This design was run with a modified .lib file in place of the original IHP SG13G2 PDK's. Gate delays, capacitances and power were changed (see the excerpt below), so these are not the results of the original IHP SG13G2. The PDK's .lef, .gds and wire RC files are unchanged.

`config.mk`:
```
export PLATFORM = ihp-sg13g2
export DESIGN_NAME = iir8_fir_requant
export DESIGN_NICKNAME = d
export VERILOG_FILES = /design/src/rtl/iir8_fir_requant.sv
export SDC_FILE = /design/constraint.sdc
export NUM_CORES = 1
export LEC_CHECK = 0
export BUFFER_PORTS_ARGS = -buffer_cell sg13g2_buf_4
export CORE_AREA = 18 18 205 208
export DETAILED_ROUTE_END_ITERATION = 7
export DIE_AREA = 0 0 223 226
export LIB_FILES = /design/modified/sg13g2_stdcell_typ_1p20V_25C.lib
export PLACE_DENSITY = 0.88
export SLEW_MARGIN = 5
export SYNTH_ARGS = -nofsm -noshare
export SYNTH_HDL_FRONTEND = slang
export SYNTH_SLANG_ARGS = --single-unit
```
`constraint.sdc`:
```
create_clock -name clk -period 0.8 [get_ports clk]
set_input_delay 0.16 -clock clk [delete_from_list [all_inputs] [get_ports clk]]
set_output_delay 0.16 -clock clk [all_outputs]
set_load 0.05 [all_outputs]
```
`src/rtl/iir8_fir_requant.sv`:
```
// iir8_fir_requant: requantizes 8 parallel signed fixed-point lanes from the FIR section
// to 12-bit signed integers. Two-stage pipeline with valid strobe, per-lane saturation
// flags, a sticky saturation flag and a saturating event counter.
// Optional build macro IIR8_REQUANT_ROUND_EN: round-half-up instead of floor truncation.
module iir8_fir_requant #(
  parameter int unsigned NINBITS  = 24,
  parameter int unsigned NFRAC    = 10,
  parameter int unsigned NOUTBITS = 12,
  parameter int unsigned NCNTBITS = 16
) (
  input  logic                  clk,
  input  logic                  rst,
  input  logic [8*NINBITS-1:0]  din,
  input  logic                  din_valid,
  output logic [8*NOUTBITS-1:0] dout,
  output logic                  dout_valid,
  output logic [7:0]            sat_lane,
  output logic                  sat_sticky,
  output logic [NCNTBITS-1:0]   sat_count,
  input  logic                  sat_clear
);

  // Width of the shifted quotient: sign-extended input minus dropped fraction bits.
  localparam int unsigned QW = NINBITS - NFRAC + 1;

  localparam logic signed [QW-1:0] QMAX =
      {{(QW - NOUTBITS + 1){1'b0}}, {(NOUTBITS - 1){1'b1}}};
  localparam logic signed [QW-1:0] QMIN = ~QMAX;

  localparam logic [NOUTBITS-1:0] OMAX = {1'b0, {(NOUTBITS - 1){1'b1}}};
  localparam logic [NOUTBITS-1:0] OMIN = {1'b1, {(NOUTBITS - 1){1'b0}}};

`ifdef IIR8_REQUANT_ROUND_EN
  localparam logic signed [NINBITS:0] RND =
      {{(NINBITS + 1 - NFRAC){1'b0}}, 1'b1, {(NFRAC - 1){1'b0}}};
`endif

  logic [8*NINBITS-1:0]  r_din;
  logic                  r_din_valid;
  logic [8*NOUTBITS-1:0] w_dout;
  logic [7:0]            w_sat_lane;
  logic                  w_event;
  logic [NCNTBITS-1:0]   r_sat_count;
  logic                  r_sat_sticky;
  logic [8*NOUTBITS-1:0] r_dout;
  logic                  r_dout_valid;
  logic [7:0]            r_sat_lane;

  // Stage 1: capture input bus and strobe every cycle.
  always_ff @(posedge clk) begin
    if (rst) begin
      r_din       <= '0;
      r_din_valid <= 1'b0;
    end else begin
      r_din       <= din;
      r_din_valid <= din_valid;
    end
  end

  for (genvar k = 0; k < 8; k++) begin : g_lane
    logic signed [NINBITS:0] w_x;
    logic signed [NINBITS:0] w_sum;
    logic signed [QW-1:0]    w_q;
    logic                    w_hi;
    logic                    w_lo;
    logic                    w_unused_frac;

    assign w_x = {r_din[NINBITS*k+NINBITS-1], r_din[NINBITS*k +: NINBITS]};
`ifdef IIR8_REQUANT_ROUND_EN
    // Extra guard bit means +half can never wrap.
    assign w_sum = w_x + RND;
`else
    assign w_sum = w_x;
`endif
    // Dropping the low bits of a two's-complement value is an arithmetic floor shift.
    assign w_q           = w_sum[NINBITS:NFRAC];
    assign w_unused_frac = ^w_sum[NFRAC-1:0];
    assign w_hi          = (w_q > QMAX);
    assign w_lo          = (w_q < QMIN);
    assign w_sat_lane[k] = w_hi | w_lo;
    assign w_dout[NOUTBITS*k +: NOUTBITS] = w_hi ? OMAX :
                                            w_lo ? OMIN : w_q[NOUTBITS-1:0];
  end

  // Stage 2: register requantized lanes; data follows stage 1 even when not valid.
  always_ff @(posedge clk) begin
    if (rst) begin
      r_dout       <= '0;
      r_dout_valid <= 1'b0;
      r_sat_lane   <= '0;
    end else begin
      r_dout       <= w_dout;
      r_dout_valid <= r_din_valid;
      r_sat_lane   <= w_sat_lane;
    end
  end

  // Event is taken from the presented outputs, so it lands one cycle after the beat.
  assign w_event = r_dout_valid & (|r_sat_lane);

  // Sticky flag and saturating counter; a clear colliding with an event keeps the event.
  always_ff @(posedge clk) begin
    if (rst) begin
      r_sat_count  <= '0;
      r_sat_sticky <= 1'b0;
    end else if (sat_clear) begin
      r_sat_count  <= w_event ? NCNTBITS'(1) : '0;
      r_sat_sticky <= w_event;
    end else if (w_event) begin
      r_sat_sticky <= 1'b1;
      if (r_sat_count != {NCNTBITS{1'b1}}) begin
        r_sat_count <= r_sat_count + NCNTBITS'(1);
      end
    end
  end

  assign dout       = r_dout;
  assign dout_valid = r_dout_valid;
  assign sat_lane   = r_sat_lane;
  assign sat_sticky = r_sat_sticky;
  assign sat_count  = r_sat_count;

endmodule

```
`ihp-sg13g2_excerpts/config.mk`:
```
# Excerpt of ihp-sg13g2/config.mk
# The design's config.mk overrides what is set with ?=.
export DONT_USE_CELLS += \
sg13g2_lgcp_1 \
sg13g2_sighold \
sg13g2_slgcp_1 \
sg13g2_dfrbp_2
export MIN_ROUTING_LAYER    ?= Metal2
export MAX_ROUTING_LAYER    ?= Metal5
```
`ihp-sg13g2_excerpts/tech.lef`:
```
# Excerpt of ihp-sg13g2/lef/sg13g2_tech.lef
LAYER Metal1
  TYPE ROUTING ;
  DIRECTION HORIZONTAL ;
  PITCH 0.42 ;
  WIDTH 0.16 ;
END Metal1
LAYER Metal2
  TYPE ROUTING ;
  DIRECTION VERTICAL ;
  PITCH 0.48 ;
  WIDTH 0.20 ;
END Metal2
LAYER Metal3
  TYPE ROUTING ;
  DIRECTION HORIZONTAL ;
  PITCH 0.42 ;
  WIDTH 0.20 ;
END Metal3
LAYER Metal4
  TYPE ROUTING ;
  DIRECTION VERTICAL ;
  PITCH 0.48 ;
  WIDTH 0.20 ;
END Metal4
LAYER Metal5
  TYPE ROUTING ;
  DIRECTION HORIZONTAL ;
  PITCH 0.42 ;
  WIDTH 0.20 ;
END Metal5
# Excerpt of ihp-sg13g2/lef/sg13g2_stdcell.lef
SITE CoreSite
  CLASS CORE ;
  SIZE 0.48 BY 3.78 ;
END CoreSite
```
`ihp-sg13g2_excerpts/setRC.tcl`:
```
# Excerpt of ihp-sg13g2/setRC.tcl
# Resistance in kohm and capacitance in pF, per um of wire. Final timing uses extracted values instead.
set_layer_rc -layer Metal2 -resistance 2.53519E-03 -capacitance 1.69121E-04
set_layer_rc -layer Metal3 -resistance 1.54329E-03 -capacitance 1.82832E-04
set_layer_rc -layer Metal4 -resistance 6.31424E-04 -capacitance 1.66454E-04
set_layer_rc -layer Metal5 -resistance 6.84051E-04 -capacitance 8.57431E-05
set_wire_rc -signal -resistance 2.07259E-03 -capacitance 1.73072E-04
set_wire_rc -clock -resistance 2.48603E-03 -capacitance 1.44812E-04
```
`ihp-sg13g2_excerpts/modified/cells.lib`:
```
/* Modified .lib (not the original IHP SG13G2 values) */
/* Excerpt of the modified library that the flow read. It holds, for a selection of cell families,
   the type with the most instances after synthesis of run 1. Some cells of the worst setup path
   after layout of run 1 are included. Some of that path's arcs have their delay table, with only
   the index points near the path's slews and loads. Of an arc's conditions, only those that set its
   delay on the path are kept. The other tables are samples, cut to their first index points. Other
   cells, attributes and tables are omitted. */
/* /design/modified/sg13g2_stdcell_typ_1p20V_25C.lib (modified) */
library (sg13g2_stdcell_typ_1p20V_25C) {
  delay_model : table_lookup;
  capacitive_load_unit (1,pf);
  leakage_power_unit : "1pW";
  time_unit : "1ns";
  voltage_unit : "1V";
  input_threshold_pct_fall : 50;
  input_threshold_pct_rise : 50;
  nom_voltage : 1.2;
  output_threshold_pct_fall : 50;
  output_threshold_pct_rise : 50;
  slew_lower_threshold_pct_fall : 20;
  slew_lower_threshold_pct_rise : 20;
  slew_upper_threshold_pct_fall : 80;
  slew_upper_threshold_pct_rise : 80;
  power_lut_template (POWER_7x7ds1) {
    variable_1 : input_transition_time;
    variable_2 : total_output_net_capacitance;
  }
  lu_table_template (TIMING_DELAY_7x7ds1) {
    variable_1 : input_net_transition;
    variable_2 : total_output_net_capacitance;
  }
  power_lut_template (passive_POWER_7x1ds1) {
    variable_1 : input_transition_time;
  }
  cell (sg13g2_a21oi_1) {
    area : 9.072;
    cell_leakage_power : 60.6728;
    pin (Y) {
      direction : "output";
      function : "!((A1*A2)+B1)";
      internal_power () {
        related_pin : "B1";
        rise_power (POWER_7x7ds1) {
          index_1 ("0.0186, 0.0966");
          index_2 ("0.001, 0.0234, 0.039");
          values ( \
            "0.00427727, 0.00513068, 0.00505195", \
            "0.0041639, 0.00465602, 0.00474763" \
          );
        }
      }
    }
    pin (A1) {
      direction : "input";
      capacitance : 0.00337559;
      rise_capacitance : 0.00334423;
      fall_capacitance : 0.00340695;
    }
    pin (A2) {
      direction : "input";
      capacitance : 0.00341543;
      rise_capacitance : 0.00346732;
      fall_capacitance : 0.00336354;
    }
    pin (B1) {
      direction : "input";
      capacitance : 0.00322368;
      rise_capacitance : 0.00330266;
      fall_capacitance : 0.00314472;
    }
  }
  cell (sg13g2_a221oi_1) {
    area : 14.5152;
    pin (Y) {
      direction : "output";
      function : "!((A1*A2)+(B1*B2)+C1)";
      timing () {
        related_pin : "A2";
        timing_sense : negative_unate;
        timing_type : combinational;
        when : "(A1 * B1 * !B2 * !C1)";
        cell_rise (TIMING_DELAY_7x7ds1) {
          index_1 ("0.0186, 0.0966");
          index_2 ("0.001, 0.0234, 0.039");
          values ( \
            "0.0771037, 0.206881, 0.296081", \
            "0.0967772, 0.227372, 0.316706" \
          );
        }
      }
    }
    pin (A1) {
      direction : "input";
      capacitance : 0.00332254;
      rise_capacitance : 0.0032942;
      fall_capacitance : 0.00335087;
    }
    pin (A2) {
      direction : "input";
      capacitance : 0.00336277;
      rise_capacitance : 0.00341685;
      fall_capacitance : 0.00330869;
    }
    pin (B1) {
      direction : "input";
      capacitance : 0.00327547;
      rise_capacitance : 0.00326616;
      fall_capacitance : 0.00328479;
    }
    pin (B2) {
      direction : "input";
      capacitance : 0.00338306;
      rise_capacitance : 0.00345548;
      fall_capacitance : 0.00331065;
    }
    pin (C1) {
      direction : "input";
      capacitance : 0.00319861;
      rise_capacitance : 0.00328537;
      fall_capacitance : 0.00311184;
    }
  }
  cell (sg13g2_and4_1) {
    area : 14.5152;
    cell_leakage_power : 151.909;
    pin (X) {
      direction : "output";
      function : "(A*B*C*D)";
      timing () {
        related_pin : "D";
        timing_sense : positive_unate;
        timing_type : combinational;
        cell_rise (TIMING_DELAY_7x7ds1) {
          index_1 ("0.0186, 0.0966");
          index_2 ("0.001, 0.0234");
          values ( \
            "0.108942, 0.173562", \
            "0.130743, 0.195661" \
          );
        }
      }
    }
    pin (A) {
      direction : "input";
      capacitance : 0.00267784;
      rise_capacitance : 0.00266273;
      fall_capacitance : 0.00269295;
    }
    pin (B) {
      direction : "input";
      capacitance : 0.00282024;
      rise_capacitance : 0.00285919;
      fall_capacitance : 0.00278128;
    }
    pin (C) {
      direction : "input";
      capacitance : 0.00281504;
      rise_capacitance : 0.00286452;
      fall_capacitance : 0.00276557;
    }
    pin (D) {
      direction : "input";
      capacitance : 0.00282404;
      rise_capacitance : 0.00288418;
      fall_capacitance : 0.00276389;
    }
  }
  cell (sg13g2_buf_1) {
    area : 7.2576;
    cell_leakage_power : 104.801;
    pin (X) {
      direction : "output";
      function : "A";
    }
    pin (A) {
      direction : "input";
      capacitance : 0.00208232;
      rise_capacitance : 0.00210931;
      fall_capacitance : 0.00205533;
    }
  }
  cell (sg13g2_buf_4) {
    area : 14.5152;
    pin (X) {
      direction : "output";
      function : "A";
      timing () {
        related_pin : "A";
        timing_sense : positive_unate;
        timing_type : combinational;
        cell_fall (TIMING_DELAY_7x7ds1) {
          index_1 ("0.0186, 0.0966");
          index_2 ("0.001, 0.0936");
          values ( \
            "0.051829, 0.105116", \
            "0.0828714, 0.136996" \
          );
        }
      }
    }
    pin (A) {
      direction : "input";
      capacitance : 0.00340598;
      rise_capacitance : 0.00355046;
      fall_capacitance : 0.0032615;
    }
  }
  cell (sg13g2_dfrbpq_1) {
    area : 48.9888;
    cell_leakage_power : 520.726;
    pin (Q) {
      direction : "output";
      function : "IQ";
    }
    pin (CLK) {
      direction : "input";
      capacitance : 0.00310204;
      rise_capacitance : 0.00332567;
      fall_capacitance : 0.00284114;
      internal_power () {
        rise_power (passive_POWER_7x1ds1) {
          index_1 ("0.0186, 0.0966");
          values ( \
            "0.0173435, 0.016737" \
          );
        }
      }
    }
    pin (D) {
      direction : "input";
      capacitance : 0.00158997;
      rise_capacitance : 0.00157867;
      fall_capacitance : 0.00160129;
    }
    pin (RESET_B) {
      direction : "input";
      capacitance : 0.00569706;
      rise_capacitance : 0.00570818;
      fall_capacitance : 0.00568779;
    }
    ff (IQ,IQN) {
      clear : "RESET_B'";
      clocked_on : "CLK";
      next_state : "D";
    }
  }
  cell (sg13g2_dfrbpq_2) {
    area : 50.8032;
    pin (Q) {
      direction : "output";
      function : "IQ";
      timing () {
        related_pin : "CLK";
        timing_sense : non_unate;
        timing_type : rising_edge;
        cell_rise (TIMING_DELAY_7x7ds1) {
          index_1 ("0.0186, 0.0966, 0.174");
          index_2 ("0.001, 0.0468, 0.078");
          values ( \
            "0.133983, 0.191396, 0.226243", \
            "0.164022, 0.221428, 0.256249", \
            "0.184572, 0.241965, 0.276753" \
          );
        }
      }
    }
    pin (CLK) {
      direction : "input";
      capacitance : 0.00311255;
      rise_capacitance : 0.00333656;
      fall_capacitance : 0.0028512;
    }
    pin (D) {
      direction : "input";
      capacitance : 0.00159407;
      rise_capacitance : 0.00158293;
      fall_capacitance : 0.00160523;
    }
    pin (RESET_B) {
      direction : "input";
      capacitance : 0.00574641;
      rise_capacitance : 0.00575801;
      fall_capacitance : 0.00573674;
    }
    ff (IQ,IQN) {
      clear : "RESET_B'";
      clocked_on : "CLK";
      next_state : "D";
    }
  }
  cell (sg13g2_inv_1) {
    area : 5.4432;
    cell_leakage_power : 45.3623;
    pin (Y) {
      direction : "output";
      function : "!(A)";
      timing () {
        related_pin : "A";
        timing_sense : negative_unate;
        timing_type : combinational;
        cell_rise (TIMING_DELAY_7x7ds1) {
          index_1 ("0.0186, 0.0966");
          index_2 ("0.001, 0.0234");
          values ( \
            "0.0220042, 0.0908397", \
            "0.0426217, 0.136296" \
          );
        }
      }
    }
    pin (A) {
      direction : "input";
      capacitance : 0.00263805;
      rise_capacitance : 0.00268566;
      fall_capacitance : 0.00259045;
    }
  }
  cell (sg13g2_nand2_1) {
    area : 7.2576;
    cell_leakage_power : 56.8719;
    pin (Y) {
      direction : "output";
      function : "!(A*B)";
    }
    pin (A) {
      direction : "input";
      capacitance : 0.00337654;
      rise_capacitance : 0.00342534;
      fall_capacitance : 0.00332774;
    }
    pin (B) {
      direction : "input";
      capacitance : 0.0034844;
      rise_capacitance : 0.00362236;
      fall_capacitance : 0.00334643;
    }
  }
  cell (sg13g2_nand3_1) {
    area : 9.072;
    pin (Y) {
      direction : "output";
      function : "!(A*B*C)";
      timing () {
        related_pin : "C";
        timing_sense : negative_unate;
        timing_type : combinational;
        cell_fall (TIMING_DELAY_7x7ds1) {
          index_1 ("0.0186, 0.0966");
          index_2 ("0.001, 0.0234");
          values ( \
            "0.0571511, 0.192513", \
            "0.0828929, 0.223763" \
          );
        }
      }
    }
    pin (A) {
      direction : "input";
      capacitance : 0.00336933;
      rise_capacitance : 0.00341142;
      fall_capacitance : 0.00332725;
    }
    pin (B) {
      direction : "input";
      capacitance : 0.0035211;
      rise_capacitance : 0.00364444;
      fall_capacitance : 0.00339776;
    }
    pin (C) {
      direction : "input";
      capacitance : 0.00348563;
      rise_capacitance : 0.00362729;
      fall_capacitance : 0.00334397;
    }
  }
  cell (sg13g2_nor2b_1) {
    area : 9.072;
    cell_leakage_power : 63.8264;
    pin (Y) {
      direction : "output";
      function : "!(A+!B_N)";
      internal_power () {
        related_pin : "B_N";
        rise_power (POWER_7x7ds1) {
          index_1 ("0.0186, 0.0966, 0.174");
          index_2 ("0.001, 0.0234");
          values ( \
            "0.00646144, 0.00670914", \
            "0.0063139, 0.00663095", \
            "0.00626451, 0.00655572" \
          );
        }
      }
    }
    pin (A) {
      direction : "input";
      capacitance : 0.00315736;
      rise_capacitance : 0.00323717;
      fall_capacitance : 0.00307755;
    }
    pin (B_N) {
      direction : "input";
      capacitance : 0.0024472;
      rise_capacitance : 0.00247982;
      fall_capacitance : 0.0024146;
    }
  }
  cell (sg13g2_nor3_2) {
    area : 16.3296;
    pin (Y) {
      direction : "output";
      function : "!(A+B+C)";
      timing () {
        related_pin : "C";
        timing_sense : negative_unate;
        timing_type : combinational;
        cell_rise (TIMING_DELAY_7x7ds1) {
          index_1 ("0.0186, 0.0966");
          index_2 ("0.001, 0.0468");
          values ( \
            "0.0351864, 0.19268", \
            "0.0528408, 0.214958" \
          );
        }
      }
    }
    pin (A) {
      direction : "input";
      capacitance : 0.00622047;
      rise_capacitance : 0.00614942;
      fall_capacitance : 0.00629151;
    }
    pin (B) {
      direction : "input";
      capacitance : 0.00621194;
      rise_capacitance : 0.00621016;
      fall_capacitance : 0.00621372;
    }
    pin (C) {
      direction : "input";
      capacitance : 0.0060176;
      rise_capacitance : 0.0062026;
      fall_capacitance : 0.00583258;
    }
  }
  cell (sg13g2_o21ai_1) {
    area : 9.072;
    cell_leakage_power : 120.308;
    pin (Y) {
      direction : "output";
      function : "!((A1+A2)*B1)";
      timing () {
        related_pin : "A1";
        timing_sense : negative_unate;
        timing_type : combinational;
        cell_rise (TIMING_DELAY_7x7ds1) {
          index_1 ("0.0186, 0.0966");
          index_2 ("0.001, 0.0234");
          values ( \
            "0.0481259, 0.161011", \
            "0.0686508, 0.184343" \
          );
        }
      }
    }
    pin (A1) {
      direction : "input";
      capacitance : 0.00330412;
      rise_capacitance : 0.0033949;
      fall_capacitance : 0.00321334;
    }
    pin (A2) {
      direction : "input";
      capacitance : 0.00327379;
      rise_capacitance : 0.00345699;
      fall_capacitance : 0.00309059;
    }
    pin (B1) {
      direction : "input";
      capacitance : 0.00314544;
      rise_capacitance : 0.00323363;
      fall_capacitance : 0.00305725;
    }
  }
  cell (sg13g2_or4_1) {
    area : 14.5152;
    cell_leakage_power : 60.8134;
    pin (X) {
      direction : "output";
      function : "(A+B+C+D)";
      timing () {
        related_pin : "A";
        timing_sense : positive_unate;
        timing_type : combinational;
        cell_rise (TIMING_DELAY_7x7ds1) {
          index_1 ("0.0186, 0.0966");
          index_2 ("0.001, 0.0234, 0.039");
          values ( \
            "0.0547155, 0.111125, 0.146915", \
            "0.0896103, 0.145896, 0.181698" \
          );
        }
      }
    }
    pin (A) {
      direction : "input";
      capacitance : 0.00248434;
      rise_capacitance : 0.00249698;
      fall_capacitance : 0.00247169;
    }
    pin (B) {
      direction : "input";
      capacitance : 0.00239726;
      rise_capacitance : 0.00243096;
      fall_capacitance : 0.00236358;
    }
    pin (C) {
      direction : "input";
      capacitance : 0.00236581;
      rise_capacitance : 0.00241476;
      fall_capacitance : 0.00231688;
    }
    pin (D) {
      direction : "input";
      capacitance : 0.002287;
      rise_capacitance : 0.00238711;
      fall_capacitance : 0.00218689;
    }
  }
  cell (sg13g2_tiehi) {
    area : 7.2576;
    cell_leakage_power : 32.517;
    pin (L_HI) {
      direction : "output";
      function : "1";
    }
  }
  cell (sg13g2_xnor2_1) {
    area : 14.5152;
    cell_leakage_power : 111.017;
    pin (Y) {
      direction : "output";
      function : "!(A^B)";
      timing () {
        related_pin : "A";
        timing_sense : non_unate;
        timing_type : combinational;
        cell_rise (TIMING_DELAY_7x7ds1) {
          index_1 ("0.0186, 0.0966, 0.174");
          index_2 ("0.001, 0.0234");
          values ( \
            "0.0609236, 0.208785", \
            "0.0917703, 0.244813", \
            "0.110933, 0.275931" \
          );
        }
      }
    }
    pin (A) {
      direction : "input";
      capacitance : 0.00489096;
      rise_capacitance : 0.00491983;
      fall_capacitance : 0.00486208;
    }
    pin (B) {
      direction : "input";
      capacitance : 0.00442683;
      rise_capacitance : 0.00444536;
      fall_capacitance : 0.0044083;
    }
  }
}
```
The following results are with the modified .lib, not the original.
* Word level (Yosys, flattened, before mapping) *
Cells that the tools add are included.

storage, ports and cells
  register bits = 315
  input bits = 196
  output and inout port bits = 122
  logic and storage cells = 76

cells by class
  add/sub/neg operators = 1
  $lt $le $gt $ge = 16
  equal/unequal tests = 1
  mux-type cells = 22
  bitwise logic cells = 9
  reductions and logical operators = 12

operator list
  kind                                                                               count
  14-bit by 12-bit greater-than comparator with 1-bit output, second input constant  8
  14-bit by 12-bit < comparator with 1-bit output, second input constant             8
  12-bit 2-to-1 mux                                                                  8
  11-bit 2-to-1 mux                                                                  8
  16-bit 2-to-1 mux                                                                  3
  16-bit by 1-bit adder with 16-bit output, second input constant                    1
  16-bit inequality test, second input constant                                      1
  2-bit OR reduction                                                                 8
  1-bit bitwise OR                                                                   8
  8-bit OR reduction                                                                 1
  2-bit nonzero test                                                                 2
  1-bit 2-to-1 mux                                                                   3
  2-bit AND reduction                                                                1
  1-bit AND                                                                          1

* Longest topological paths before layout *
Gate-level depths: netlist of run 1.

  depth after elaboration = 4
  depth in mapped cells = 7
  gate-level depth less buffers = 5

* Worst setup path after synthesis of run 1 *
Ideal clock, no wire load.

  kind = flip-flop to flip-flop
  start = register r_sat_count[2], in the netlist sat_count[2]
  end = register r_sat_count[13], in the netlist sat_count[13]
  library setup time = 0.096 ns
  arrival = 0.875 ns
  data required time = 0.704 ns
  slack = -0.172 ns
  stages on the path, launching flop included = 7
  path buffers = 1
  clock period less this slack = 0.972 ns
  cell sequence = dfrbpq_1 > and4_1 > nand3_1 > buf_2 > nor4_1 > xnor2_1 > nor2_1

between the ends
  cells in the longest elaborated chain, start to end = 4
  elaborated cells between the ends (all ways) = 7

ends and longest elaborated chain
  element                                   RTL line  text
  start, declared                           43        logic [NCNTBITS-1:0] r_sat_count;
  start signal, assigned                    107       r_sat_count <= w_event ? NCNTBITS'(1) : '0;
  start signal, assigned                    112       r_sat_count <= r_sat_count + NCNTBITS'(1);
  16-bit by 1-bit adder with 16-bit output  112
  16-bit 2-to-1 mux                         111       if (r_sat_count != {NCNTBITS{1'b1}}) begin
  16-bit 2-to-1 mux                         109       end else if (w_event) begin
  16-bit 2-to-1 mux                         106       end else if (sat_clear) begin

Parallel ways exist; a longest one is shown, timed or not. The select of a mux whose other input is x is not followed.
A chain may end at the register's enable or synchronous reset.

* Final worst setup path of run 1 *
  start = register r_sat_count[8], in the netlist sat_count[8]
  end = register r_sat_count[14], in the netlist sat_count[14]

The elaborated chain is that of the path after synthesis.

* The excerpt's cells in the synthesized netlist of run 1 *
cells by type
  cell                           count  area of all instances (sq um)
  dfrbpq_1                       235    11512.4
  nor2b_1                        114    1034.2
  inv_1                          103    560.6
  a21oi_1                        91     825.6
  buf_1                          34     246.8
  xnor2_1                        13     188.7
  nand2_1                        13     94.3
  o21ai_1                        9      81.6
  and4_1                         5      72.6
  nand3_1                        4      36.3
  or4_1                          2      29.0
  nor3_2                         1      16.3
  a221oi_1                       1      14.5
  buf_4                          1      14.5
  tiehi                          1      7.3
  types not in the excerpt (11)  77     722.1
  total                          704    15456.9

* Worst setup path after layout of run 1, arc by arc *
Loads are pin plus wire capacitance. Wire resistance can move a delay away from a plain table lookup.

start of the path
  kind = flip-flop to flip-flop
  launch clock arrival = 0.2249 ns

arc by arc
  cell      arc       edges         input wire delay (ns)  input transition (ns)  fanout  load (pF)  cell delay (ns)  output arrival (ns)
  dfrbpq_2  CLK to Q  rise to rise  0.0000                 0.0210                 2       0.0171     0.1550           0.3800
  and4_1    D to X    rise to rise  0.0003                 0.0380                 2       0.0160     0.1575           0.5378
  nand3_1   C to Y    rise to fall  0.0004                 0.0683                 1       0.0065     0.1076           0.6458
  buf_4     A to X    fall to fall  0.0001                 0.0795                 6       0.0448     0.1011           0.7470
  nor3_2    C to Y    fall to rise  0.0003                 0.0405                 3       0.0131     0.0822           0.8295
  nand2_1   A to Y    rise to fall  0.0001                 0.0878                 1       0.0064     0.0771           0.9067
  a221oi_1  A2 to Y   fall to rise  0.0001                 0.0579                 1       0.0077     0.1259           1.0327

at the end point
  arrival = 1.0328 ns
  data required time = 0.9104 ns
  slack = -0.1224 ns

The following results are with the modified .lib, not the original.
==> results of run 1 <==
-- worst max-delay path: cells and delay by family (launching register included) --
family | cells | cell delay, ns
compound gates | 1 | 0.13
buf+inv | 1 | 0.10
flops | 1 | 0.16
simple gates | 4 | 0.43
-- power by group through the flow --
stage	clock [mW]	sequential [mW]	combinational, mW
6_report	16.9	26.2	2.92
3_5_place_dp	0	26.4	2.88
3_3_place_gp	0	26.4	2.85
5_1_grt	17.4	26.3	3.09
4_1_cts	17.0	26.3	2.90
2_1_floorplan	0	26.9	0.753
-- worst max-delay path by stage --
stage	start	to	slack [ns]	cells past startpoint
floorplan	sat_count[3]$_SDFFE_PP0P_	sat_count[13]$_SDFFE_PP0P_	-0.08	6
global placement	sat_lane[1]$_SDFF_PP0_	sat_count[2]$_SDFFE_PP0P_	-0.05	6
detailed placement	sat_lane[1]$_SDFF_PP0_	sat_count[3]$_SDFFE_PP0P_	-0.1	6
CTS	sat_lane[0]$_SDFF_PP0_	sat_count[3]$_SDFFE_PP0P_	-0.1	6
global route	sat_count[8]$_SDFFE_PP0P_	sat_count[14]$_SDFFE_PP0P_	-0.15	6
finish	sat_count[8]$_SDFFE_PP0P_	sat_count[14]$_SDFFE_PP0P_	-0.12	6
-- Yosys cell counts (all sizes together) --
cell    count  area [um^2]
a21o        8          102
nor3       22          207
a21oi      91          826
o21ai       9         81.6
nand4       1         10.9
xnor2      13          189
or2         1         9.07
inv       103          561
nand3       4         36.3
dfrbpq    235        11500
a221oi      1         14.5
nor4       10          120
nor2b     114         1030
nand2      13         94.3
or4         2         29.0
nand2b      3         27.2
and2        1         9.07
and4        5         72.6
tiehi       1         7.26
buf        39          312
nor2       28          203
-- state kept, by name, summed over array words and instances, names as in the netlist --
signal,cells
dout,96
dout_valid,1
r_din,112
r_din_valid,1
sat_count,16
sat_lane,8
sat_sticky,1
-- what timing repair did --
item	in CTS	in global routing
gates resized for setup	2	18
pin swaps	9	26
setup endpoints to repair	15	17
setup buffers	1	12
-- area by class of cell --
| type | count | area (um^2) | share of cell area [%] |
|---|---|---|---|
| sequential | 235 | 11600 | 50.3 |
| timing repair buffer | 325 | 4270 | 18.6 |
| multi-input combinational | 326 | 3200 | 13.9 |
| clock buffer | 42 | 1710 | 7.43 |
| tie | 235 | 1710 | 7.42 |
| inverter | 103 | 561 | 2.44 |
-- through the flow --
step	TNS [ns]	hold slack [ns]
2_1_floorplan	-0.899	0.193
3_3_place_gp	-0.577	0.197
3_5_place_dp	-0.893	0.199
4_1_cts	-0.986	0.0295
5_1_grt	-1.57	0.0157
6_report	-0.973	0.0519
-- kinds of logic (layout without fill, tap and decap cells) --
family,Yosys count,after routing
compound gates,109,109
xor+xnor,13,13
buf+inv,142,470
flops,235,235
other cells,1,235
simple gates,204,204
-- per-layer routing --
metal	vias to the layer above	part of all wire (%)
Metal1	3290	-
Metal2	2499	59
Metal3	90	38
Metal4	0	2.1
Metal5	-	0
==> summary.txt, run 1 <==
Run status
  • Status: finished, violations left
  • Failing checks: negative setup slack

Final layout
  • Fraction of layout cells with a size suffix above 1: 27.6%
  • Final instance area: 23000 um^2
  • Non-filler instance count after layout: 1266
  • Commonest non-fill, non-tap cell in the layout: buf_4
  • Nets: 1461
  • Final core occ: 65.2%
  • Most frequent cells in the layout: buf_4, tiehi, dfrbpq_1
  • Layout Area Growth over Synthesis: 48.8%
  • Inserted Diodes: 0
  • Fillers: 1567

Timing
  • Final setup vio count: 15
  • Post-layout min period: 0.922 ns
  • Max-fanout violation count: 0
  • Final Hold Violating Endpoints: 0
  • Pins over their slew limit: 0
  • RSZ-0062 raised after global routing: yes
  • Tcrit/Tclk final: 115%
  • Max_slew headroom: 91.9%
  • Tightest Pin Transition: roughly 0.20 ns
  • Fmax achieved: 1080 MHz
  • Min setup slack post-route: -0.122 ns
  • Layout Skew: 0.00707 ns

Global routing
  • Vias in the first global route: 6011
  • First-pass GRT wire length: 44600 um
  • Metal2 Usage GRT: 21.2%
  • Global-route Metal3 utilization: 10.9%
  • Initial antenna violation count: 0
  • Largest net degree at the start of global routing: 9
  • All-Layer GR Usage: 7.78%
  • Grt Metal4 use: 0%
  • GR Overflow Total: 0
  • Grt peak-use layer: Metal2

Setup path
  • Setup CP Type: reg2reg
  • CP peak stage delay: 0.16 ns
  • Reg-to-reg startpoint: sat_count[8]$_SDFFE_PP0P_
  • Crit-path cells: and4_1 > nand3_1 > buf_4 > nor3_2 > nand2_1 > a221oi_1
  • Crit path max fanout: 6
  • Worst EP arrival: 1.03 ns
  • Reg2Reg Depth: 6
  • Slowest stage cell, crit path: dfrbpq_2
  • Worst EP required: roughly 0.91 ns
  • FF-to-FF End: sat_count[14]$_SDFFE_PP0P_
  • FF-to-FF setup slack: -0.12 ns
  • Startpoint Class: register
  • Worst Setup End Kind: register

Power and ir drop
  • Switching Share: around a tenth
  • Int Pwr: about 41 mW
  • Clock power frac: 36.6%
  • Leakage power: 657 nW
  • Maximum vdd drop: 29.8 mV
  • Power, Total: approximately 46 mW
  • Net Sw Power: 4.80 mW
  • Pwr dens: 2000 nW/um^2
  • Seq pwr share: 57.0%
  • Logic gate share of total power: 6.3%

Floorplanning
  • Die Span Y: about 230 um
  • Initial core utilization: 43.8%
  • Num ports: 318
  • Tap Cells: 0
  • Core area: 35300 um^2
  • Die W: 223 um
  • Standard-cell rows: 50
  • DIE AREA: 50400 um^2

CTS
  • Number of buffers created by CTS: 39
  • Clock buffer depth: 3
  • Clock latency at the later pin of the worst-skew pair: roughly 0.23 ns
  • CTS sink cnt: 235
  • Clock slew at reported path FFs: 0.02 ns
  • H-tree Lvls: 3
  • CTS tree: built
  • # hold bufs at CTS: 0
  • Clock Root Buffer: buf_8

Hold path
  • Worst Hold Depth: 2
  • Endpoint of the worst hold path: r_din[154]$_SDFF_PP0_
  • Hold Path Class: in2reg
  • HP Start: din[154]

Route
  • Avg WL per Cell: 23.9 um
  • Final WL: 30200 um
  • Wire length on Metal3: 11600 um
  • Metal4 WL post-DR: 650 um
  • Final ANT Viol Nets: 0
  • Vias per cell: 4.64
  • DRT Pass-1 Iters: 4
  • Via Count: 5879
  • # DRC: 0
  • Metal2 Wirelength: around 18000 um
  • DR iter-0 viols: ~270

Placement
  • Total placed cells including tap cells: between 1000 and 1500
  • Placement Cell Area: 21000 um^2
  • Port bufs: 237
  • Hpwl dp: approximately 23000 um
  • GP Congestion: 0.554
  • Place WS: -0.0984 ns

Run
  • Max-cap violation count: 0

Synth
  • Synth Cell Area: roughly 15000 um^2
  • Mux share of post-synthesis cell area: 0%
  • Distinct cells, synth: 26
  • Simple-Gate Fraction of Synth Area: 12.0%
  • Main combinational cell family by area after synthesis: simple AND/OR/NAND/NOR gates
  • XOR/XNOR share of the synthesized area: 1.22%
  • Synth Area per Inst: 22.0 um^2
  • Register area share after synthesis: 74.5%
  • Syn Inst Count: 704
  • #FFs+latches synth: 235
  • Compound-Gate Fraction of Synth Area: 6.62%
  • Synth warn: 1
No activity file was read; power rests on OpenSTA's default activity.
==> run 2, diff against run 1 <==
CORE_AREA = 18 18 211 214   (was 18 18 205 208)
DIE_AREA = 0 0 229 232   (was 0 0 223 226)
PLACE_DENSITY = 0.83   (was 0.88)
SETUP_SLACK_MARGIN = 0.5   (was default)
The following results are with the modified .lib, not the original.
==> run 2 against run 1 <==
Net effect: the run still ends with negative setup slack unresolved; sequential power about the same; critical path depth unchanged; die area up 5.4%; power up 4.4%; core utilization up 7.9 points; largest power group unchanged; clock skew up 0.00086 ns; sequential share of layout area down 6.8 points; combinational power up 60%; setup slack worse by 0.036 ns.
==> summary.txt, run 2 (same netlist as run 1, synthesis figures left out) <==
Floorplanning
  • Num ports: 318 (unchanged)
  • DIE AREA: 53100 um^2 (was 50400 um^2)
  • Die W: 229 um (was 223 um)
  • Standard-cell rows: 51 (was 50)
  • Die Span Y: 232 um (was 226 um)
  • Initial core utilization: 41.7% (was 43.8%)
  • Core area: 37100 um^2 (was 35300 um^2)
  • Tap Cells: 0 (unchanged)

CTS
  • Clock slew at reported path FFs: 0.02 ns (about the same)
  • CTS sink cnt: 235 (unchanged)
  • H-tree Lvls: 3 (unchanged)
  • Clock latency at the later pin of the worst-skew pair: 0.23 ns (about the same)
  • Clock buffer depth: 3 (unchanged)
  • Clock Root Buffer: buf_8 (unchanged)
  • # hold bufs at CTS: 0 (unchanged)
  • Number of buffers created by CTS: 39 (unchanged)
  • CTS tree: built (unchanged)

Global routing
  • First-pass GRT wire length: 51000 um (was 44600 um)
  • Initial antenna violation count: 0 (unchanged)
  • Largest net degree at the start of global routing: 9 (unchanged)
  • All-Layer GR Usage: 8.51% (was 7.78%)
  • Vias in the first global route: 6571 (was 6011)
  • GR Overflow Total: 0 (unchanged)

Timing
  • Post-layout min period: 0.958 ns (was 0.922 ns)
  • Max_slew headroom: 93.4% (was 91.9%)
  • Final Hold Violating Endpoints: 0 (unchanged)
  • Final setup vio count: 18 (was 15)
  • RSZ-0062 raised after global routing: yes (unchanged)
  • Min setup slack post-route: -0.158 ns (was -0.122 ns)
  • Tcrit/Tclk final: 120% (was 115%)
  • Layout Skew: 0.00793 ns (was 0.00707 ns)
  • Fin Hold WS: 0.0532 ns (was 0.0519 ns)
  • Tightest Pin Transition: 0.166 ns (was 0.203 ns)
  • Pins over their slew limit: 0 (unchanged)
  • Fmax achieved: 1040 MHz (was 1080 MHz)
  • Max-fanout violation count: 0 (unchanged)
  • TNS Setup: -1.75 ns (was -0.973 ns)

Hold path
  • Hold Path Class: in2reg (unchanged)

Final layout
  • Non-filler instance count after layout: 1336 (was 1266)
  • Most frequent cells in the layout: tiehi, buf_8, dfrbpq_2 (was buf_4, tiehi, dfrbpq_1)
  • Top reg by flops: r_din (unchanged)
  • Fillers: 1333 (was 1567)
  • Commonest non-fill, non-tap cell in the layout: tiehi (was buf_4)
  • Final instance area: 27100 um^2 (was 23000 um^2)
  • Nets: 1531 (was 1461)
  • Max FFs per register: 112 (unchanged)
  • Fraction of layout cells with a size suffix above 1: 52.1% (was 27.6%)
  • Layout Area Growth over Synthesis: 75.3% (was 48.8%)
  • Inserted Diodes: 0 (unchanged)

Route
  • Vias per cell: 4.71 (was 4.64)
  • DR iter-0 viols: 326 (was 271)
  • Avg WL per Cell: 26.4 um (was 23.9 um)
  • Final WL: 35200 um (was 30200 um)
  • Final ANT Viol Nets: 0 (unchanged)
  • Via Count: 6286 (was 5879)
  • DRT Pass-1 Iters: 4 (unchanged)
  • # DRC: 0 (unchanged)

Power and ir drop
  • Net Sw Power: 5.13 mW (was 4.80 mW)
  • Logic gate share of total power: 9.7% (was 6.3%)
  • Seq pwr share: 55.2% (was 57.0%)
  • Pwr dens: 1770 nW/um^2 (was 2000 nW/um^2)
  • Int Pwr: 42.9 mW (was 41.2 mW)
  • Clock power frac: 35.1% (was 36.6%)
  • Maximum vdd drop: 88.7 mV (was 29.8 mV)
  • Switching Share: 10.7% (was 10.4%)
  • Leakage power: 705 nW (was 657 nW)

Placement
  • Placement Cell Area: 21800 um^2 (was 21000 um^2)
  • GP Congestion: 0.556 (was 0.554)
  • Total placed cells including tap cells: 1217 (was 1211)
  • Port bufs: 237 (unchanged)
  • Hpwl dp: 23600 um (was 23300 um)

Run
  • Max-cap violation count: 0 (unchanged)

Setup path
  • Setup CP Type: reg2reg (unchanged)
  • Startpoint Class: register (unchanged)
  • Crit path max fanout: 6 (unchanged)
  • Worst Setup End Kind: register (unchanged)
  • Worst EP arrival: 1.09 ns (was 1.03 ns)
  • Worst EP required: 0.93 ns (was 0.91 ns)

Run status
  • Status: finished, violations left (unchanged)
  • Failing checks: negative setup slack (unchanged)
[run 2: changes by cell type in the layout (fill, tap and decap cells not counted), sizes merged]
cell / previous run / this run
buf: 367 / 437
[run 2: worst max-delay path, cell delays in order, from the launching register on]
cell	delay (ns)
dfrbpq_2	0.15
and4_1	0.17
nand3_1	0.09
buf_4	0.10
nor4_1	0.15
xnor2_1	0.16
nor2_1	0.04
[run 2: repair_timing]
item	CTS	global route
endpoints found under the hold margin	0	0
endpoints found under the setup margin	349	292
resized for setup	341	53
setup buffers	57	20
pin swaps	72	60
[run 2: power by group through the flow]
stage / registers (mW) / clock network (mW) / logic, mW
after floorplan: 27.1 / 0 / 1.31
after global placement: 26.6 / 0 / 3.07
after detailed placement: 26.6 / 0 / 3.10
after CTS: 26.5 / 16.9 / 4.44
after global routing: 26.6 / 17.5 / 4.82
final: 26.5 / 16.9 / 4.66
[run 2: layer usage]
layer	share of wire [%]	GRT usage (%)	vias to the layer above	routed length, um
Metal5	0	0	-	0
Metal4	2.4	0.105	0	831
Metal3	35	11.1	109	12400
Metal2	63	24.1	2736	22100
Metal1	-	-	3441	-
[run 2: worst paths after layout]
kind / cells past startpoint / slack (ns) / endpoint / startpoint
worst min-delay path: 2 / 0.05 / r_din[22]$_SDFF_PP0_ / din[22]
worst max register to register: 6 / -0.16 / sat_count[13]$_SDFFE_PP0P_ / sat_count[2]$_SDFFE_PP0P_
worst min register to register: 1 / 0.21 / dout_valid$_SDFF_PP0_ / r_din_valid$_SDFF_PP0_
worst max-delay path: 6 / -0.16 / sat_count[13]$_SDFFE_PP0P_ / sat_count[2]$_SDFFE_PP0P_
[run 2: cell type report]
cell class | count | area (um^2) | share of cell area (%)
flip-flops and latches | 235 | 11800 | 43.4
repair buffers | 395 | 7440 | 27.4
multi-input cells | 326 | 3880 | 14.3
clock buffers | 42 | 1710 | 6.31
tie cells | 235 | 1710 | 6.29
inverters | 103 | 597 | 2.20
[run 2: metrics by stage]
step | utilization, % | worst slack [ns] | total power, mW
finish | 73.0 | -0.158 | 48.0
global route | 73.0 | -0.272 | 48.8
CTS | 71.6 | -0.0737 | 47.9
detailed placement | 58.8 | -0.0962 | 29.7
global placement | 58.7 | -0.0445 | 29.6
floorplan | - | -0.0844 | 28.4
==> run 3, diff against run 2 <==
MAX_ROUTING_LAYER = Metal4   (was default)
The following results are with the modified .lib, not the original.
==> run 3 against run 2 <==
Net effect: the flow still finishes with violations (negative setup slack); wire length about the same; clock power about the same; final cell count unchanged; die area unchanged; sequential share of layout area about the same; via count increased by 0.62%; count of clock-buffer cells in the layout unchanged; register-to-register slack got worse by 0.08 ns; critical endpoint unchanged; largest power group unchanged.
==> summary.txt, run 3 (same netlist as run 1, synthesis figures left out) <==
CTS
  • CTS tree: built (unchanged)
  • CTS sink cnt: 235 (unchanged)
  • # hold bufs at CTS: 0 (unchanged)
  • Clock buffer depth: 3 (unchanged)
  • H-tree Lvls: 3 (unchanged)
  • Clock Root Buffer: buf_8 (unchanged)
  • Clock latency at the later pin of the worst-skew pair: 0.23 ns (about the same)
  • Number of buffers created by CTS: 39 (unchanged)
  • Clock slew at reported path FFs: 0.02 ns (about the same)

Route
  • DR iter-0 viols: 337 (was 326)
  • Avg WL per Cell: 26.4 um (about the same)
  • Final ANT Viol Nets: 0 (unchanged)
  • Metal2 Wirelength: 21900 um (was 22100 um)
  • # DRC: 0 (unchanged)
  • DRT Pass-1 Iters: 4 (unchanged)
  • Wire length on Metal3: 12400 um (about the same)
  • Metal4 WL post-DR: 877 um (was 831 um)
  • Vias per cell: 4.73 (was 4.71)
  • Final WL: 35200 um (about the same)
  • Via Count: 6325 (was 6286)

Floorplanning
  • Standard-cell rows: 51 (unchanged)
  • Tap Cells: 0 (unchanged)
  • Initial core utilization: 41.7% (unchanged)
  • Core area: 37100 um^2 (unchanged)
  • DIE AREA: 53100 um^2 (unchanged)
  • Die W: 229 um (unchanged)
  • Die Span Y: 232 um (unchanged)
  • Num ports: 318 (unchanged)

Final layout
  • Non-filler instance count after layout: 1336 (unchanged)
  • Fraction of layout cells with a size suffix above 1: 52.2% (was 52.1%)
  • Most frequent cells in the layout: tiehi, buf_8, dfrbpq_2 (unchanged)
  • Final core occ: 73.0% (about the same)
  • Commonest non-fill, non-tap cell in the layout: tiehi (unchanged)
  • Inserted Diodes: 0 (unchanged)
  • Max FFs per register: 112 (unchanged)
  • Fillers: 1330 (was 1333)
  • Top reg by flops: r_din (unchanged)
  • Nets: 1531 (unchanged)
  • Layout Area Growth over Synthesis: 75.3% (about the same)

Setup path
  • Worst setup path end: sat_count[13]$_SDFFE_PP0P_ (unchanged)
  • Worst EP required: 0.93 ns (about the same)
  • Crit path max fanout: 6 (unchanged)
  • Reg2Reg Depth: 6 (unchanged)
  • Slowest stage cell, crit path: xnor2_1 (was and4_1)
  • Crit path from: sat_count[2]$_SDFFE_PP0P_ (unchanged)
  • FF-to-FF End: sat_count[13]$_SDFFE_PP0P_ (unchanged)
  • Worst EP arrival: 1.16 ns (was 1.09 ns)
  • Startpoint Class: register (unchanged)
  • Setup CP Type: reg2reg (unchanged)
  • CP peak stage delay: 0.20 ns (was 0.17 ns)
  • Reg-to-reg startpoint: sat_count[2]$_SDFFE_PP0P_ (unchanged)
  • Crit-path cells: and4_1 > nand3_1 > buf_4 > nor4_1 > xnor2_1 > nor2_1 (unchanged)
  • FF-to-FF setup slack: -0.24 ns (was -0.16 ns)
  • Worst Setup End Kind: register (unchanged)

Timing
  • Layout Skew: 0.00702 ns (was 0.00793 ns)
  • Final Hold Violating Endpoints: 0 (unchanged)
  • Fmax achieved: 965 MHz (was 1040 MHz)
  • Post-layout min period: 1.04 ns (was 0.958 ns)
  • Final setup vio count: 18 (unchanged)
  • Tcrit/Tclk final: 130% (was 120%)
  • RSZ-0062 raised after global routing: yes (unchanged)
  • Pins over their slew limit: 0 (unchanged)
  • Tightest Pin Transition: 0.200 ns (was 0.166 ns)
  • Max-fanout violation count: 0 (unchanged)
  • Max_slew headroom: 92.0% (was 93.4%)
  • Min setup slack post-route: -0.236 ns (was -0.158 ns)

Global routing
  • Vias in the first global route: 6611 (was 6571)
  • GR Overflow Total: 0 (unchanged)
  • Largest net degree at the start of global routing: 9 (unchanged)
  • First-pass GRT wire length: 51300 um (was 51000 um)
  • All-Layer GR Usage: 11.7% (was 8.51%)
  • Initial antenna violation count: 0 (unchanged)

Run
  • Max-cap violation count: 0 (unchanged)

Power and ir drop
  • Pwr dens: 1770 nW/um^2 (about the same)
  • Leakage power: 705 nW (about the same)
  • Power, Total: 48.0 mW (about the same)
  • Maximum vdd drop: 31.2 mV (was 88.7 mV)

Placement
  • Port bufs: 237 (unchanged)
  • Place WS: -0.0962 ns (unchanged)
  • Hpwl dp: 23600 um (unchanged)
  • GP Congestion: 0.696 (was 0.556)
  • Total placed cells including tap cells: 1217 (unchanged)

Run status
  • Failing checks: negative setup slack (unchanged)
  • Status: finished, violations left (unchanged)

Hold path
  • HP Start: din[18] (was din[22])
  • Hold Path Class: in2reg (unchanged)
run 3: cell types whose count changed in the layout (fill, tap and decap cells not counted):
cell,previous run,this run
nor2b_2,21,22
buf_2,35,36
buf_4,129,128
nor2b_1,93,92
run 3: worst min-delay path by stage:
stage,slack (ns),end,depth (start not counted)
6_report,0.05,r_din[18]$_SDFF_PP0_,2
5_1_grt,0.02,r_din[18]$_SDFF_PP0_,2
4_1_cts,0.03,r_din[156]$_SDFF_PP0_,2
3_5_place_dp,0.20,dout_valid$_SDFF_PP0_,1
3_3_place_gp,0.20,dout_valid$_SDFF_PP0_,1
2_1_floorplan,0.19,dout_valid$_SDFF_PP0_,1
run 3: stage by stage:
step	hold WS, ns	setup TNS, ns	cell area, um^2
final	0.0530	-1.68	27100
after global routing	0.0180	-2.83	27100
after CTS	0.0285	-0.906	26600
after detailed placement	0.200	-0.824	21800
after global placement	0.198	-0.480	21800
after floorplan	0.192	-0.903	18700
run 3: repair_timing:
action / 4_1_cts / 5_1_grt
pin swaps: 72 / 61
cloned: 0 / 0
resized for setup: 341 / 54
setup endpoints to repair: 349 / 291
setup buffers: 57 / 20
run 3: worst max-delay path: cells and delay by family, from the launching register on:
kind	cells	cell delay [ns]
simple gates	4	0.50
xor+xnor	1	0.20
flops	1	0.15
buf+inv	1	0.10
run 3: layout make-up:
type                            count  area [um^2]  share of cell area (%)
Sequential cell                   235        11800                    43.4
Timing Repair Buffer              395         7430                    27.4
Multi-Input combinational cell    326         3880                    14.3
Clock buffer                       42         1710                    6.31
Tie cell                          235         1710                    6.29
Inverter                          103          597                    2.20
run 3: power by group:
group | switching (mW) | internal (mW)
logic | 1.49 | 3.16
registers | 0.211 | 26.3
clock network | 3.41 | 13.4
total | 5.11 | 42.9
run 3: routing by layer:
metal   up-vias  share of wire (%)  GRT usage [%]
Metal1     3445                  -              -
Metal2     2760                 62           24.1
Metal3      120                 35           11.1
Metal4        0                2.5          0.105
Metal5        -                  0              -
